===== src/rtl/anubis_session_ctrl.sv =====
// Session controller for one Anubis transaction: capture block+key from the link receiver,
// start the core, and return the result to the remote board through the sync/ack handshake.
module anubis_session_ctrl #(
    parameter int DATA_W         = 128,
    parameter int SYNC_STAGES    = 2,
    parameter int TIMEOUT_CYCLES = 1000000
) (
    input  logic              clk_w5,
    input  logic              reset_b,
    input  logic              rx_done,
    input  logic [DATA_W-1:0] rx_data,
    input  logic [DATA_W-1:0] rx_key,
    input  logic              rx_encrypt,
    input  logic              r_acknowledge,
    input  logic              tx_done,
    input  logic              core_done,
    input  logic [DATA_W-1:0] core_result,
    output logic              rx_en,
    output logic [DATA_W-1:0] core_text,
    output logic [DATA_W-1:0] core_key,
    output logic              core_encrypt,
    output logic              core_start,
    output logic              tx_en,
    output logic [DATA_W-1:0] tx_data,
    output logic              basys3_sync,
    output logic              basys3_ack,
    output logic              busy,
    output logic              timeout_err
);

    localparam int WDOG_W = (TIMEOUT_CYCLES > 2) ? $clog2(TIMEOUT_CYCLES) : 1;
    localparam logic [WDOG_W-1:0] WDOG_LAST = WDOG_W'(TIMEOUT_CYCLES - 1);

    typedef enum logic [2:0] {
        ST_IDLE    = 3'd0,
        ST_RX_ACK  = 3'd1,
        ST_LOAD    = 3'd2,
        ST_RUN     = 3'd3,
        ST_SYNC    = 3'd4,
        ST_SEND    = 3'd5,
        ST_RELEASE = 3'd6
    } state_t;

    state_t state_r;
    state_t state_nxt;

    logic [SYNC_STAGES-1:0] rx_done_sync_r;
    logic [SYNC_STAGES-1:0] r_ack_sync_r;
    logic [SYNC_STAGES-1:0] tx_done_sync_r;
    logic                   rx_done_prev_r;
    logic                   tx_done_prev_r;
    logic                   rx_done_s;
    logic                   r_ack_s;
    logic                   tx_done_s;
    logic                   rx_done_rise_s;
    logic                   tx_done_rise_s;

    logic [WDOG_W-1:0]      wdog_cnt_r;
    logic [WDOG_W-1:0]      wdog_cnt_nxt;
    logic                   wdog_expired_s;
    logic                   wdog_count_en_s;
    logic                   timeout_s;

    logic                   latch_rx_s;
    logic                   latch_res_s;

    logic rx_en_r,       rx_en_nxt;
    logic core_start_r,  core_start_nxt;
    logic tx_en_r,       tx_en_nxt;
    logic sync_r,        sync_nxt;
    logic ack_r,         ack_nxt;
    logic busy_r,        busy_nxt;
    logic timeout_err_r, timeout_err_nxt;

    logic [DATA_W-1:0] core_text_r;
    logic [DATA_W-1:0] core_key_r;
    logic              core_encrypt_r;
    logic [DATA_W-1:0] tx_data_r;

    // Input synchronizers plus previous-value flops for edge detection.
    always_ff @(posedge clk_w5 or posedge reset_b) begin
        if (reset_b) begin
            rx_done_sync_r <= '0;
            r_ack_sync_r   <= '0;
            tx_done_sync_r <= '0;
            rx_done_prev_r <= 1'b0;
            tx_done_prev_r <= 1'b0;
        end else begin
            rx_done_sync_r <= {rx_done_sync_r[SYNC_STAGES-2:0], rx_done};
            r_ack_sync_r   <= {r_ack_sync_r[SYNC_STAGES-2:0], r_acknowledge};
            tx_done_sync_r <= {tx_done_sync_r[SYNC_STAGES-2:0], tx_done};
            rx_done_prev_r <= rx_done_s;
            tx_done_prev_r <= tx_done_s;
        end
    end

    assign rx_done_s      = rx_done_sync_r[SYNC_STAGES-1];
    assign r_ack_s        = r_ack_sync_r[SYNC_STAGES-1];
    assign tx_done_s      = tx_done_sync_r[SYNC_STAGES-1];
    assign rx_done_rise_s = rx_done_s & ~rx_done_prev_r;
    assign tx_done_rise_s = tx_done_s & ~tx_done_prev_r;

    assign wdog_expired_s  = (wdog_cnt_r == WDOG_LAST);
    assign wdog_count_en_s = (state_r != ST_IDLE) && (state_r != ST_LOAD);

    // Next-state and next-output decode; a regular transition always beats watchdog expiry.
    always_comb begin
        state_nxt       = state_r;
        rx_en_nxt       = rx_en_r;
        core_start_nxt  = 1'b0;
        tx_en_nxt       = tx_en_r;
        sync_nxt        = sync_r;
        ack_nxt         = ack_r;
        timeout_err_nxt = 1'b0;
        latch_rx_s      = 1'b0;
        latch_res_s     = 1'b0;
        timeout_s       = 1'b0;

        case (state_r)
            ST_IDLE: begin
                rx_en_nxt = 1'b1;
                if (rx_done_rise_s) begin
                    latch_rx_s = 1'b1;
                    rx_en_nxt  = 1'b0;
                    ack_nxt    = 1'b1;
                    state_nxt  = ST_RX_ACK;
                end else begin
                    state_nxt = ST_IDLE;
                end
            end
            ST_RX_ACK: begin
                if (!rx_done_s) begin
                    ack_nxt        = 1'b0;
                    core_start_nxt = 1'b1;
                    state_nxt      = ST_LOAD;
                end else begin
                    timeout_s = wdog_expired_s;
                end
            end
            ST_LOAD: begin
                state_nxt = ST_RUN;
            end
            ST_RUN: begin
                if (core_done) begin
                    latch_res_s = 1'b1;
                    sync_nxt    = 1'b1;
                    state_nxt   = ST_SYNC;
                end else begin
                    timeout_s = wdog_expired_s;
                end
            end
            ST_SYNC: begin
                if (r_ack_s) begin
                    ack_nxt   = 1'b1;
                    tx_en_nxt = 1'b1;
                    state_nxt = ST_SEND;
                end else begin
                    timeout_s = wdog_expired_s;
                end
            end
            ST_SEND: begin
                if (tx_done_rise_s) begin
                    tx_en_nxt = 1'b0;
                    sync_nxt  = 1'b0;
                    ack_nxt   = 1'b0;
                    state_nxt = ST_RELEASE;
                end else begin
                    timeout_s = wdog_expired_s;
                end
            end
            ST_RELEASE: begin
                if (!r_ack_s) begin
                    rx_en_nxt = 1'b1;
                    state_nxt = ST_IDLE;
                end else begin
                    timeout_s = wdog_expired_s;
                end
            end
            default: begin
                state_nxt = ST_IDLE;
                rx_en_nxt = 1'b1;
                tx_en_nxt = 1'b0;
                sync_nxt  = 1'b0;
                ack_nxt   = 1'b0;
            end
        endcase

        // Expiry abandons the session; latched buses are deliberately left alone.
        if (timeout_s) begin
            state_nxt       = ST_IDLE;
            rx_en_nxt       = 1'b1;
            core_start_nxt  = 1'b0;
            tx_en_nxt       = 1'b0;
            sync_nxt        = 1'b0;
            ack_nxt         = 1'b0;
            timeout_err_nxt = 1'b1;
        end else begin
            timeout_err_nxt = 1'b0;
        end

        busy_nxt = (state_nxt != ST_IDLE);

        if (state_nxt != state_r) begin
            wdog_cnt_nxt = '0;
        end else if (wdog_count_en_s) begin
            wdog_cnt_nxt = wdog_cnt_r + WDOG_W'(1);
        end else begin
            wdog_cnt_nxt = '0;
        end
    end

    // FSM state, watchdog and handshake/enable output registers.
    always_ff @(posedge clk_w5 or posedge reset_b) begin
        if (reset_b) begin
            state_r       <= ST_IDLE;
            wdog_cnt_r    <= '0;
            rx_en_r       <= 1'b1;
            core_start_r  <= 1'b0;
            tx_en_r       <= 1'b0;
            sync_r        <= 1'b0;
            ack_r         <= 1'b0;
            busy_r        <= 1'b0;
            timeout_err_r <= 1'b0;
        end else begin
            state_r       <= state_nxt;
            wdog_cnt_r    <= wdog_cnt_nxt;
            rx_en_r       <= rx_en_nxt;
            core_start_r  <= core_start_nxt;
            tx_en_r       <= tx_en_nxt;
            sync_r        <= sync_nxt;
            ack_r         <= ack_nxt;
            busy_r        <= busy_nxt;
            timeout_err_r <= timeout_err_nxt;
        end
    end

    // Data latches: request on frame capture, result on core completion.
    always_ff @(posedge clk_w5 or posedge reset_b) begin
        if (reset_b) begin
            core_text_r    <= '0;
            core_key_r     <= '0;
            core_encrypt_r <= 1'b0;
            tx_data_r      <= '0;
        end else begin
            if (latch_rx_s) begin
                core_text_r    <= rx_data;
                core_key_r     <= rx_key;
                core_encrypt_r <= rx_encrypt;
            end
            if (latch_res_s) begin
                tx_data_r <= core_result;
            end
        end
    end

    assign rx_en        = rx_en_r;
    assign core_text    = core_text_r;
    assign core_key     = core_key_r;
    assign core_encrypt = core_encrypt_r;
    assign core_start   = core_start_r;
    assign tx_en        = tx_en_r;
    assign tx_data      = tx_data_r;
    assign basys3_sync  = sync_r;
    assign basys3_ack   = ack_r;
    assign busy         = busy_r;
    assign timeout_err  = timeout_err_r;

endmodule


===== config.mk =====
export PLATFORM = ihp-sg13g2
export DESIGN_NAME = anubis_session_ctrl
export DESIGN_NICKNAME = d
export VERILOG_FILES = /design/src/rtl/anubis_session_ctrl.sv
export SDC_FILE = /design/constraint.sdc
export NUM_CORES = 1
export LEC_CHECK = 0
export BUFFER_PORTS_ARGS = -buffer_cell sg13g2_buf_2
export CAP_MARGIN = 20
export CORE_MARGIN = 30
export CORE_UTILIZATION = 48
export DETAILED_ROUTE_END_ITERATION = 6
export PLACE_DENSITY_LB_ADDON = 0.3
export SYNTH_ARGS = -nofsm -noshare
export SYNTH_HDL_FRONTEND = slang
export SYNTH_SLANG_ARGS = --single-unit

===== constraint.sdc =====
create_clock -name clk_w5 -period 11.15 [get_ports clk_w5]
set_input_delay 1.6725 -clock clk_w5 [delete_from_list [all_inputs] [get_ports clk_w5]]
set_output_delay 1.6725 -clock clk_w5 [all_outputs]
set_load 0.05 [all_outputs]

==> flow_summary_export.csv, run 1 <==
group,metric,value,unit
clock_network,clockBufferDepth,3,
timing,timing.final.max_slew_violations,0,
logic_synthesis,synthCells,998,
timing,hold_viol,0,
floorplanning,die_width,308,µm
timing,rsz0062_at_grt,"no",
critical_path,worst_setup_path_end_kind,"asynchronous set/reset pin",
grt,grt.overflow.total,0,
timing,finalCriticalPeriod,3.20,ns
logic_synthesis,post-synth-top-area-cell,"dfrbpq_1",
critical_path,critPathKind,"in -> async",
logic_synthesis,seq_area_frac_synth,0.700,
timing,final.setup.tns,0,ns
clock_network,cts_made_buffers,62,
timing,fin_skew,0.00926,ns
timing,setup-violations-final,0,
timing,drv_fanout,0,
drt,routed_via_density,5.93,
logic_synthesis,ys.warnings.count,1,
drt,wire_per_inst,45.6,µm
floorplanning,start_util,0.486,
finish,drive_gt1_frac,0.441,
logic_synthesis,synth.top_cell.area_share,0.700,
timing,period_share,0.287,
timing,max_slew_margin,0.846,
clock_network,cts_setup_buffers,0,
floorplanning,ios,783,
power,power_density,177,mW/mm²
clock_network,hold_buffers,0,
power,power,7040,µW
logic_synthesis,synth_common_cells,"dfrbpq_1, mux2_1, buf_2, nor2_1, buf_4",
grt,grt_start_max_net_pins,9,
run_status,outcome,"finished, final reports clean",
drt,drc,0,
clock_network,clk_latency,0.34,ns
critical_path,cp.required,11.33,ns
clock_network,htreeDepth,3,
grt,grt_pass1_vias,12672,
floorplanning,n_tap_cell,0,
finish,post-route-util,0.654,
grt,antenna_found_initial,0,
critical_path,critPathMaxFanout,8,
finish,antenna_cells,0,
timing,worst_pin_slew,0.386,ns
flow_run,maxCapViolCount,0,
floorplanning,coreArea,0.0609,mm²
hold_path,hold_class,"reg -> reg",
logic_synthesis,synth_area,0.0296,mm²
logic_synthesis,yosysMostFrequentCell,"dfrbpq_1",
grt,grt_usage,0.115,
grt,grt_pass1_wl,116000,µm
floorplanning,dieArea,0.0951,mm²
logic_synthesis,ys_ff_latch,423,
logic_synthesis,synth.net_count,1389,
floorplanning,rows,65,
place,hpwl,75700,µm
drt,dr.first_iter.drc_count,507,
power,power.leakage,1.67,µW
floorplanning,fp.dieH,308,µm
finish,final_net_count,2312,
clock_network,post_cts_resized,0,
timing,max_freq,312,MHz
logic_synthesis,avgSynthCellArea,29.7,µm²
critical_path,cp_data_arrival_time,3.38,ns
logic_synthesis,synth_area_leaders,"dfrbpq_1, mux2_1, buf_2, buf_4, nor2_1",
logic_synthesis,synth_flop_cell,"dfrbpq_1",
drt,ant_nets,0,
place,place.gp.congestion,0.685,
finish,area_growth,34.5,%
logic_synthesis,yosys.cell_types.count,29,
clock_network,clock-sinks,423,
place,io_buffers,782,
clock_network,clk_pin_slew,0.03,ns
drt,drt_first_pass_iters,4,
drt,wirelength,87600,µm
critical_path,critPathLaunchType,"input port",
clock_network,clock-root-buffer,"buf_8",
clock_network,cts_tree,"built",
drt,via_count,11399,
power,peakVddDrop,1.96,mV
-- state kept, by name (all words and copies together) (netlist names) --
| signal | cells |
|---|---|
| basys3_ack | 1 |
| rx_en | 1 |
| tx_data | 128 |
| busy | 1 |
| tx_en | 1 |
| core_text | 128 |
| basys3_sync | 1 |
| tx_done_sync_r | 2 |
| wdog_cnt_r | 20 |
| rx_done_prev_r | 1 |
| rx_done_sync_r | 2 |
| core_encrypt | 1 |
| tx_done_prev_r | 1 |
| timeout_err | 1 |
| r_ack_sync_r | 2 |
| core_start | 1 |
| core_key | 128 |
| state_r | 3 |
-- power by group --
| part | switching, µW | internal, µW |
|---|---|---|
| Clock | 417 | 784 |
| Sequential | 271 | 3020 |
| Combinational | 1710 | 833 |
| Total | 2400 | 4640 |
-- logic make-up after synthesis --
group,share of synthesized area
compound gates,0.00637
xor+xnor,0.00932
buf+inv,0.0215
flops,0.700
mux,0.236
simple gates,0.0268
-- per-stage QoR --
stage          setup WS, ns  instances  hold WS, ns  cell area (µm²)
6_report               7.95       1923        0.204            39800
3_3_place_gp           7.62       1857        0.202            37100
4_1_cts                7.93       1923        0.206            39800
2_1_floorplan          2.16        998        0.184            29600
5_1_grt                7.80       1923        0.209            39800
3_5_place_dp           7.56       1857        0.202            37100
-- critical path, cell delays in order --
cell   delay [ns]
buf_2        0.06
inv_1        0.08
buf_1        0.20
buf_1        0.22
buf_1        0.23
buf_1        0.24
buf_1        0.23
buf_1        0.23
buf_1        0.21
-- metal layers --
layer / routed length [µm] / share of wire / track usage / vias up
Metal1: - / - / - / 5700
Metal2: 43600 / 0.50 / 0.259 / 5569
Metal5: 4 / 0.000046 / 0 / -
Metal4: 855 / 0.0098 / 0.00131 / 2
Metal3: 43200 / 0.49 / 0.204 / 128
-- cells in the final DEF, fill, tap and decap left out, drive strengths merged, types with 7 or more instances in the layout --
| cell | count |
|---|---|
| nor2 | 29 |
| o21ai | 7 |
| nor2b | 12 |
| xor2 | 10 |
| dfrbpq | 423 |
| nand3 | 9 |
| mux2 | 385 |
| buf | 978 |
| inv | 10 |
| xnor2 | 9 |
| nand2 | 13 |
-- final timing paths --
check / startpoint / to / slack (ns) / cells past startpoint
worst max-delay path: reset_b / rx_en$_DFFE_PP1P_ / 7.95 / 9
worst min-delay path: tx_done_sync_r[0]$_DFF_PP0_ / tx_done_sync_r[1]$_DFF_PP0_ / 0.20 / 0
worst max register to register: state_r[1]$_DFF_PP0_ / core_key[51]$_DFFE_PP0P_ / 8.88 / 9
worst min register to register: tx_done_sync_r[0]$_DFF_PP0_ / tx_done_sync_r[1]$_DFF_PP0_ / 0.20 / 0
max in group clk_w5: core_done / tx_data[60]$_DFFE_PP0P_ / 8.04 / 8
min in group asynchronous: reset_b / core_key[54]$_DFFE_PP0P_ / 1.81 / 3
-- final cells by class --
type,instances,area [µm²]
multi-input cells,512,8240
inverters,9,49.0
flip-flops and latches,423,20700
clock buffers,65,2750
clock inverters,1,5.44
repair buffers,913,8050
fillers,2692,21000
No activity file was read; power rests on OpenSTA's default activity.
==> run 2, diff against run 1 <==
--- a/config.mk
+++ b/config.mk
@@ -5,6 +5,7 @@
 export SDC_FILE = /design/constraint.sdc
 export NUM_CORES = 1
 export LEC_CHECK = 0
+export ABC_AREA = 1
 export BUFFER_PORTS_ARGS = -buffer_cell sg13g2_buf_2
 export CAP_MARGIN = 20
 export CORE_MARGIN = 30
==> constraint.sdc (replaced) <==
create_clock -name clk_w5 -period 3 [get_ports clk_w5]
set_input_delay 0.45 -clock clk_w5 [delete_from_list [all_inputs] [get_ports clk_w5]]
set_output_delay 0.45 -clock clk_w5 [all_outputs]
set_load 0.05 [all_outputs]
==> flow_summary_export.csv, run 2 <==
group,metric,value,unit
timing,max_slew_margin,0.846,
logic_synthesis,ys.warnings.count,1,
logic_synthesis,seq_area_frac_synth,0.705,
logic_synthesis,synth.top_cell.area_share,0.705,
floorplanning,n_tap_cell,0,
floorplanning,coreArea,0.0607,mm²
timing,timing.final.max_slew_violations,0,
drt,dr.first_iter.drc_count,572,
power,comb_power_share,0.362,
timing,period_share,0.720,
floorplanning,start_util,0.484,
drt,wirelength,89100,µm
power,power,26100,µW
timing,final.setup.tns,0,ns
critical_path,worst_setup_path_end_kind,"flip-flop",
critical_path,critPathMaxFanout,8,
clock_network,post_cts_resized,0,
run_status,outcome,"finished, final reports clean",
power,power_density,656,mW/mm²
timing,finalCriticalPeriod,2.16,ns
grt,grt_pass1_wl,119000,µm
floorplanning,dieArea,0.0946,mm²
flow_run,maxCapViolCount,0,
drt,drc,0,
timing,rsz0062_at_grt,"no",
timing,worst_pin_slew,0.387,ns
clock_network,cts_setup_buffers,0,
clock_network,clock-sinks,423,
logic_synthesis,synth_area,0.0294,mm²
place,hpwl,76000,µm
power,power.leakage,1.66,µW
finish,area_growth,35.5,%
drt,via_count,11726,
grt,grt.overflow.total,0,
logic_synthesis,post-synth-top-area-cell,"dfrbpq_1",
timing,hold_viol,0,
power,power.share.clock,0.172,
place,io_buffers,782,
power,p_switching,8950,µW
logic_synthesis,synth_area_leaders,"dfrbpq_1, mux2_1, buf_1, nor3_1, inv_1",
power,sw_frac_of_total,0.342,
logic_synthesis,synth_common_cells,"dfrbpq_1, mux2_1, buf_1, inv_1, nor2_1",
timing,max_freq,463,MHz
floorplanning,rows,65,
logic_synthesis,yosys.cell_types.count,22,
place,dp.cells,1881,
grt,antenna_found_initial,0,
clock_network,clk_pin_slew,0.03,ns
grt,grt_start_max_net_pins,9,
logic_synthesis,avgSynthCellArea,29.0,µm²
critical_path,critPathKind,"reg -> reg",
clock_network,cts_made_buffers,62,
place,place.gp.congestion,0.650,
clock_network,cts_tree,"built",
clock_network,clockBufferDepth,3,
finish,antenna_cells,0,
finish,drive_gt1_frac,0.448,
critical_path,critPathLaunchType,"flip-flop",
logic_synthesis,yosysMostFrequentCell,"dfrbpq_1",
finish,final_cell_mix,"buf_2, dfrbpq_1, mux2_1, buf_1, buf_16",
drt,routed_via_density,6.02,
finish,final_common_cell,"buf_2",
critical_path,cp.required,3.21,ns
finish,layout.cells.non_filler,1947,
logic_synthesis,synth_flop_cell,"dfrbpq_1",
power,pwr-share-seq,0.466,
logic_synthesis,synthCells,1013,
timing,drv_fanout,0,
floorplanning,fp.dieH,308,µm
drt,drt_first_pass_iters,4,
logic_synthesis,ys_ff_latch,423,
drt,wire_per_inst,45.8,µm
critical_path,cp_data_arrival_time,2.37,ns
drt,ant_nets,0,
timing,setup-violations-final,0,
floorplanning,die_width,308,µm
clock_network,hold_buffers,0,
timing,fin_skew,0.0129,ns
logic_synthesis,synth.net_count,1404,
grt,grt_usage,0.117,
power,p_int,17200,µW
clock_network,htreeDepth,3,
power,peakVddDrop,7.77,mV
clock_network,clk_latency,0.33,ns
clock_network,clock-root-buffer,"buf_8",
finish,final_net_count,2336,
grt,grt_pass1_vias,12666,
hold_path,hold_class,"reg -> reg",
floorplanning,ios,783,
-- run 2: cell types whose count changed after synthesis, sizes merged, moves of 4 or more --
cell / change
inv: +32
nor3: +30
nor2b: -10
nand2b: -4
nand2: +7
xnor2: -9
o21ai: -4
xor2: -10
buf: -7
-- run 2: final timing paths --
kind / startpoint / end / slack, ns / depth (start not counted)
setup / recovery: state_r[2]$_DFF_PP0_ / tx_data[52]$_DFFE_PP0P_ / 0.84 / 9
hold / removal: r_ack_sync_r[0]$_DFF_PP0_ / r_ack_sync_r[1]$_DFF_PP0_ / 0.19 / 0
setup reg to reg: state_r[2]$_DFF_PP0_ / tx_data[52]$_DFFE_PP0P_ / 0.84 / 9
hold reg to reg: r_ack_sync_r[0]$_DFF_PP0_ / r_ack_sync_r[1]$_DFF_PP0_ / 0.19 / 0
max in group asynchronous: reset_b / core_key[19]$_DFFE_PP0P_ / 1.62 / 6
min in group asynchronous: reset_b / tx_data[88]$_DFFE_PP0P_ / 0.52 / 3
-- run 2: per-stage QoR --
step	hold WS [ns]	util	setup WS, ns	area (µm²)
after detailed placement	0.188	0.611	0.856	37100
after global placement	0.184	0.611	0.944	37100
final	0.195	0.656	0.841	39900
after CTS	0.170	0.656	0.848	39900
after floorplan	0.184	-	0.519	29400
after global routing	0.153	0.656	0.663	39900
-- run 2: power by group through the flow --
stage / clock [µW] / sequential [µW] / combinational, µW
final: 4490 / 12200 / 9480
after detailed placement: 0 / 12200 / 9470
after floorplan: 0 / 16300 / 2040
after CTS: 4510 / 12200 / 9510
after global placement: 0 / 12200 / 9420
after global routing: 4690 / 12400 / 9800
-- run 2: cells by family after synthesis --
kind of cell,count (synthesis),synth area share
buffers and inverters,88,0.0215
AO/OA/AOI/OAI,10,0.00321
multiplexers,385,0.238
flip-flops,423,0.705
AND/OR/NAND/NOR,107,0.0333
-- run 2: critical path, stage by stage, from the launching register on --
cell      delay [ns]
dfrbpq_1        0.21
buf_1           0.15
nor3_1          0.21
inv_1           0.08
nor2_1          0.24
buf_1           0.26
buf_1           0.21
buf_1           0.22
buf_1           0.24
mux2_1          0.21
-- run 2: metal layers --
layer   vias up  GRT usage  routed length [µm]
Metal5        -          0                   0
Metal3      161      0.193               41200
Metal2     5796      0.282               46300
Metal1     5769          -                   -
Metal4        0    0.00113                1600
-- run 2: area by class of cell --
type                    instances  area (µm²)
clock buffers                  65        2750
clock inverters                 1        5.44
fillers                      2687       20900
inverters                      41         243
multi-input cells             502        8060
flip-flops and latches        423       20700
repair buffers                915        8070
==> run 3, diff against run 2 <==
--- a/config.mk
+++ b/config.mk
@@ -9,7 +9,7 @@
 export BUFFER_PORTS_ARGS = -buffer_cell sg13g2_buf_2
 export CAP_MARGIN = 20
 export CORE_MARGIN = 30
-export CORE_UTILIZATION = 48
+export CORE_UTILIZATION = 43
 export DETAILED_ROUTE_END_ITERATION = 6
 export PLACE_DENSITY_LB_ADDON = 0.3
 export SYNTH_ARGS = -nofsm -noshare
==> constraint.sdc (replaced) <==
create_clock -name clk_w5 -period 1.9 [get_ports clk_w5]
set_input_delay 0.285 -clock clk_w5 [delete_from_list [all_inputs] [get_ports clk_w5]]
set_output_delay 0.285 -clock clk_w5 [all_outputs]
set_load 0.05 [all_outputs]
==> flow_summary_export.csv, run 3 (synthesized netlist as in run 2, its figures left out) <==
group,metric,value,unit
run_status,outcome,"finished, final reports clean",
grt,antenna_found_initial,0,
timing,final.setup.tns,0,ns
flow_run,maxCapViolCount,0,
clock_network,cts_made_buffers,62,
finish,layout.cells.non_filler,1969,
timing,drv_fanout,0,
floorplanning,n_tap_cell,0,
critical_path,critPathMaxFanout,8,
place,hpwl,76700,µm
clock_network,clock-sinks,423,
critical_path,worstPathCellList,"inv_2, nor3_1, inv_1, nor2_1, buf_2, buf_1, buf_1, mux2_1",
power,power_density,1030,mW/mm²
finish,final_cell_mix,"buf_2, dfrbpq_1, mux2_1, buf_1, buf_16",
floorplanning,coreArea,0.0681,mm²
clock_network,post_cts_resized,0,
timing,fin_skew,0.00678,ns
drt,routed_via_density,5.93,
place,dp.cells,1898,
clock_network,cts_tree,"built",
critical_path,critPathKind,"reg -> reg",
power,power.leakage,2.10,µW
grt,grt_pass1_wl,119000,µm
critical_path,cp.required,2.13,ns
critical_path,critPathMaxStageDelay,0.26,ns
drt,drc,0,
floorplanning,ios,783,
finish,drive_gt1_frac,0.448,
timing,period_share,0.908,
grt,grt-busiest-layer,"Metal2",
timing,finalCriticalPeriod,1.73,ns
grt,use_metal4,0.000617,
critical_path,cp_slowest_cell,"dfrbpq_1",
drt,dr.first_iter.drc_count,609,
place,place.gp.congestion,0.639,
clock_network,clk_pin_slew,0.03,ns
finish,final_area,0.0401,mm²
place,place_area,0.0373,mm²
power,peakVddDrop,10.5,mV
finish,fillers,3293,
timing,rsz0062_at_grt,"no",
finish,final_common_cell,"buf_2",
grt,use_metal2,0.251,
finish,final_net_count,2358,
finish,area_growth,36.4,%
floorplanning,fp.dieH,322,µm
hold_path,hold_class,"in -> reg",
floorplanning,start_util,0.432,
critical_path,critPathLaunchType,"flip-flop",
grt,grt_start_max_net_pins,9,
floorplanning,rows,69,
grt,metal3_usage,0.184,
grt,grt.overflow.total,0,
timing,max_slew_margin,0.887,
clock_network,clock-root-buffer,"buf_8",
drt,drt_first_pass_iters,5,
clock_network,clockBufferDepth,3,
drt,via_count,11684,
grt,grt_pass1_vias,12767,
drt,ant_nets,0,
floorplanning,die_width,322,µm
place,io_buffers,782,
timing,timing.final.max_slew_violations,0,
timing,max_freq,580,MHz
clock_network,htreeDepth,3,
critical_path,critical-path-top-cell-by-count,"buf_1",
critical_path,cp_data_arrival_time,1.95,ns
timing,hold_viol,0,
finish,antenna_cells,0,
timing,worst_pin_slew,0.284,ns
drt,wire_per_inst,45.5,µm
critical_path,crit_buf_inv,5,
grt,grt_usage,0.107,
timing,setup-violations-final,0,
critical_path,cpLargestDelayFamily,"buffers and inverters",
critical_path,worst_setup_path_end_kind,"flip-flop",
drt,wirelength,89700,µm
floorplanning,dieArea,0.103,mm²
clock_network,clk_latency,0.35,ns
run 3: final timing paths:
check / from / endpoint / slack, ns / depth (start not counted)
min in group asynchronous: reset_b / wdog_cnt_r[1]$_DFF_PP0_ / 0.25 / 3
max in group asynchronous: reset_b / core_text[91]$_DFFE_PP0P_ / 1.03 / 5
setup reg to reg: state_r[0]$_DFF_PP0_ / tx_data[21]$_DFFE_PP0P_ / 0.17 / 8
setup / recovery: state_r[0]$_DFF_PP0_ / tx_data[21]$_DFFE_PP0P_ / 0.17 / 8
hold / removal: core_result[91] / tx_data[91]$_DFFE_PP0P_ / 0.12 / 2
hold reg to reg: rx_done_sync_r[0]$_DFF_PP0_ / rx_done_sync_r[1]$_DFF_PP0_ / 0.19 / 0
run 3: area by class of cell:
| type | instances | area [µm²] | area share |
|---|---|---|---|
| Sequential cell | 423 | 20700 | 0.517 |
| Inverter | 41 | 250 | 0.00624 |
| Clock inverter | 1 | 5.44 | 0.000136 |
| Multi-Input combinational cell | 502 | 8060 | 0.201 |
| Timing Repair Buffer | 937 | 8330 | 0.208 |
| Clock buffer | 65 | 2750 | 0.0686 |
run 3: power breakdown:
part           switching, µW  internal, µW
clock network           2500          4600
registers               1430         17700
logic                  10100          4880
run 3: metrics by stage:
stage                util  setup slack, ns  total power (µW)  hold WS, ns
floorplan               -            0.477             28800        0.184
global placement    0.548            0.282             34100        0.184
detailed placement  0.548            0.186             34300        0.184
CTS                 0.589            0.185             41400       0.0777
global route        0.589           0.0658             42500       0.0693
finish              0.589            0.175             41300        0.123
run 3: per-layer routing:
metal / up-vias / wire length (µm)
Metal1: 5806 / -
Metal2: 5704 / 45500
Metal3: 174 / 42700
Metal4: 0 / 1430
Metal5: - / 0
run 3: timing repair:
action                                 CTS  global route
setup endpoints to repair                0             1
setup buffers                            0             2
endpoints found under the hold margin    3             0
hold buffers                             3             0
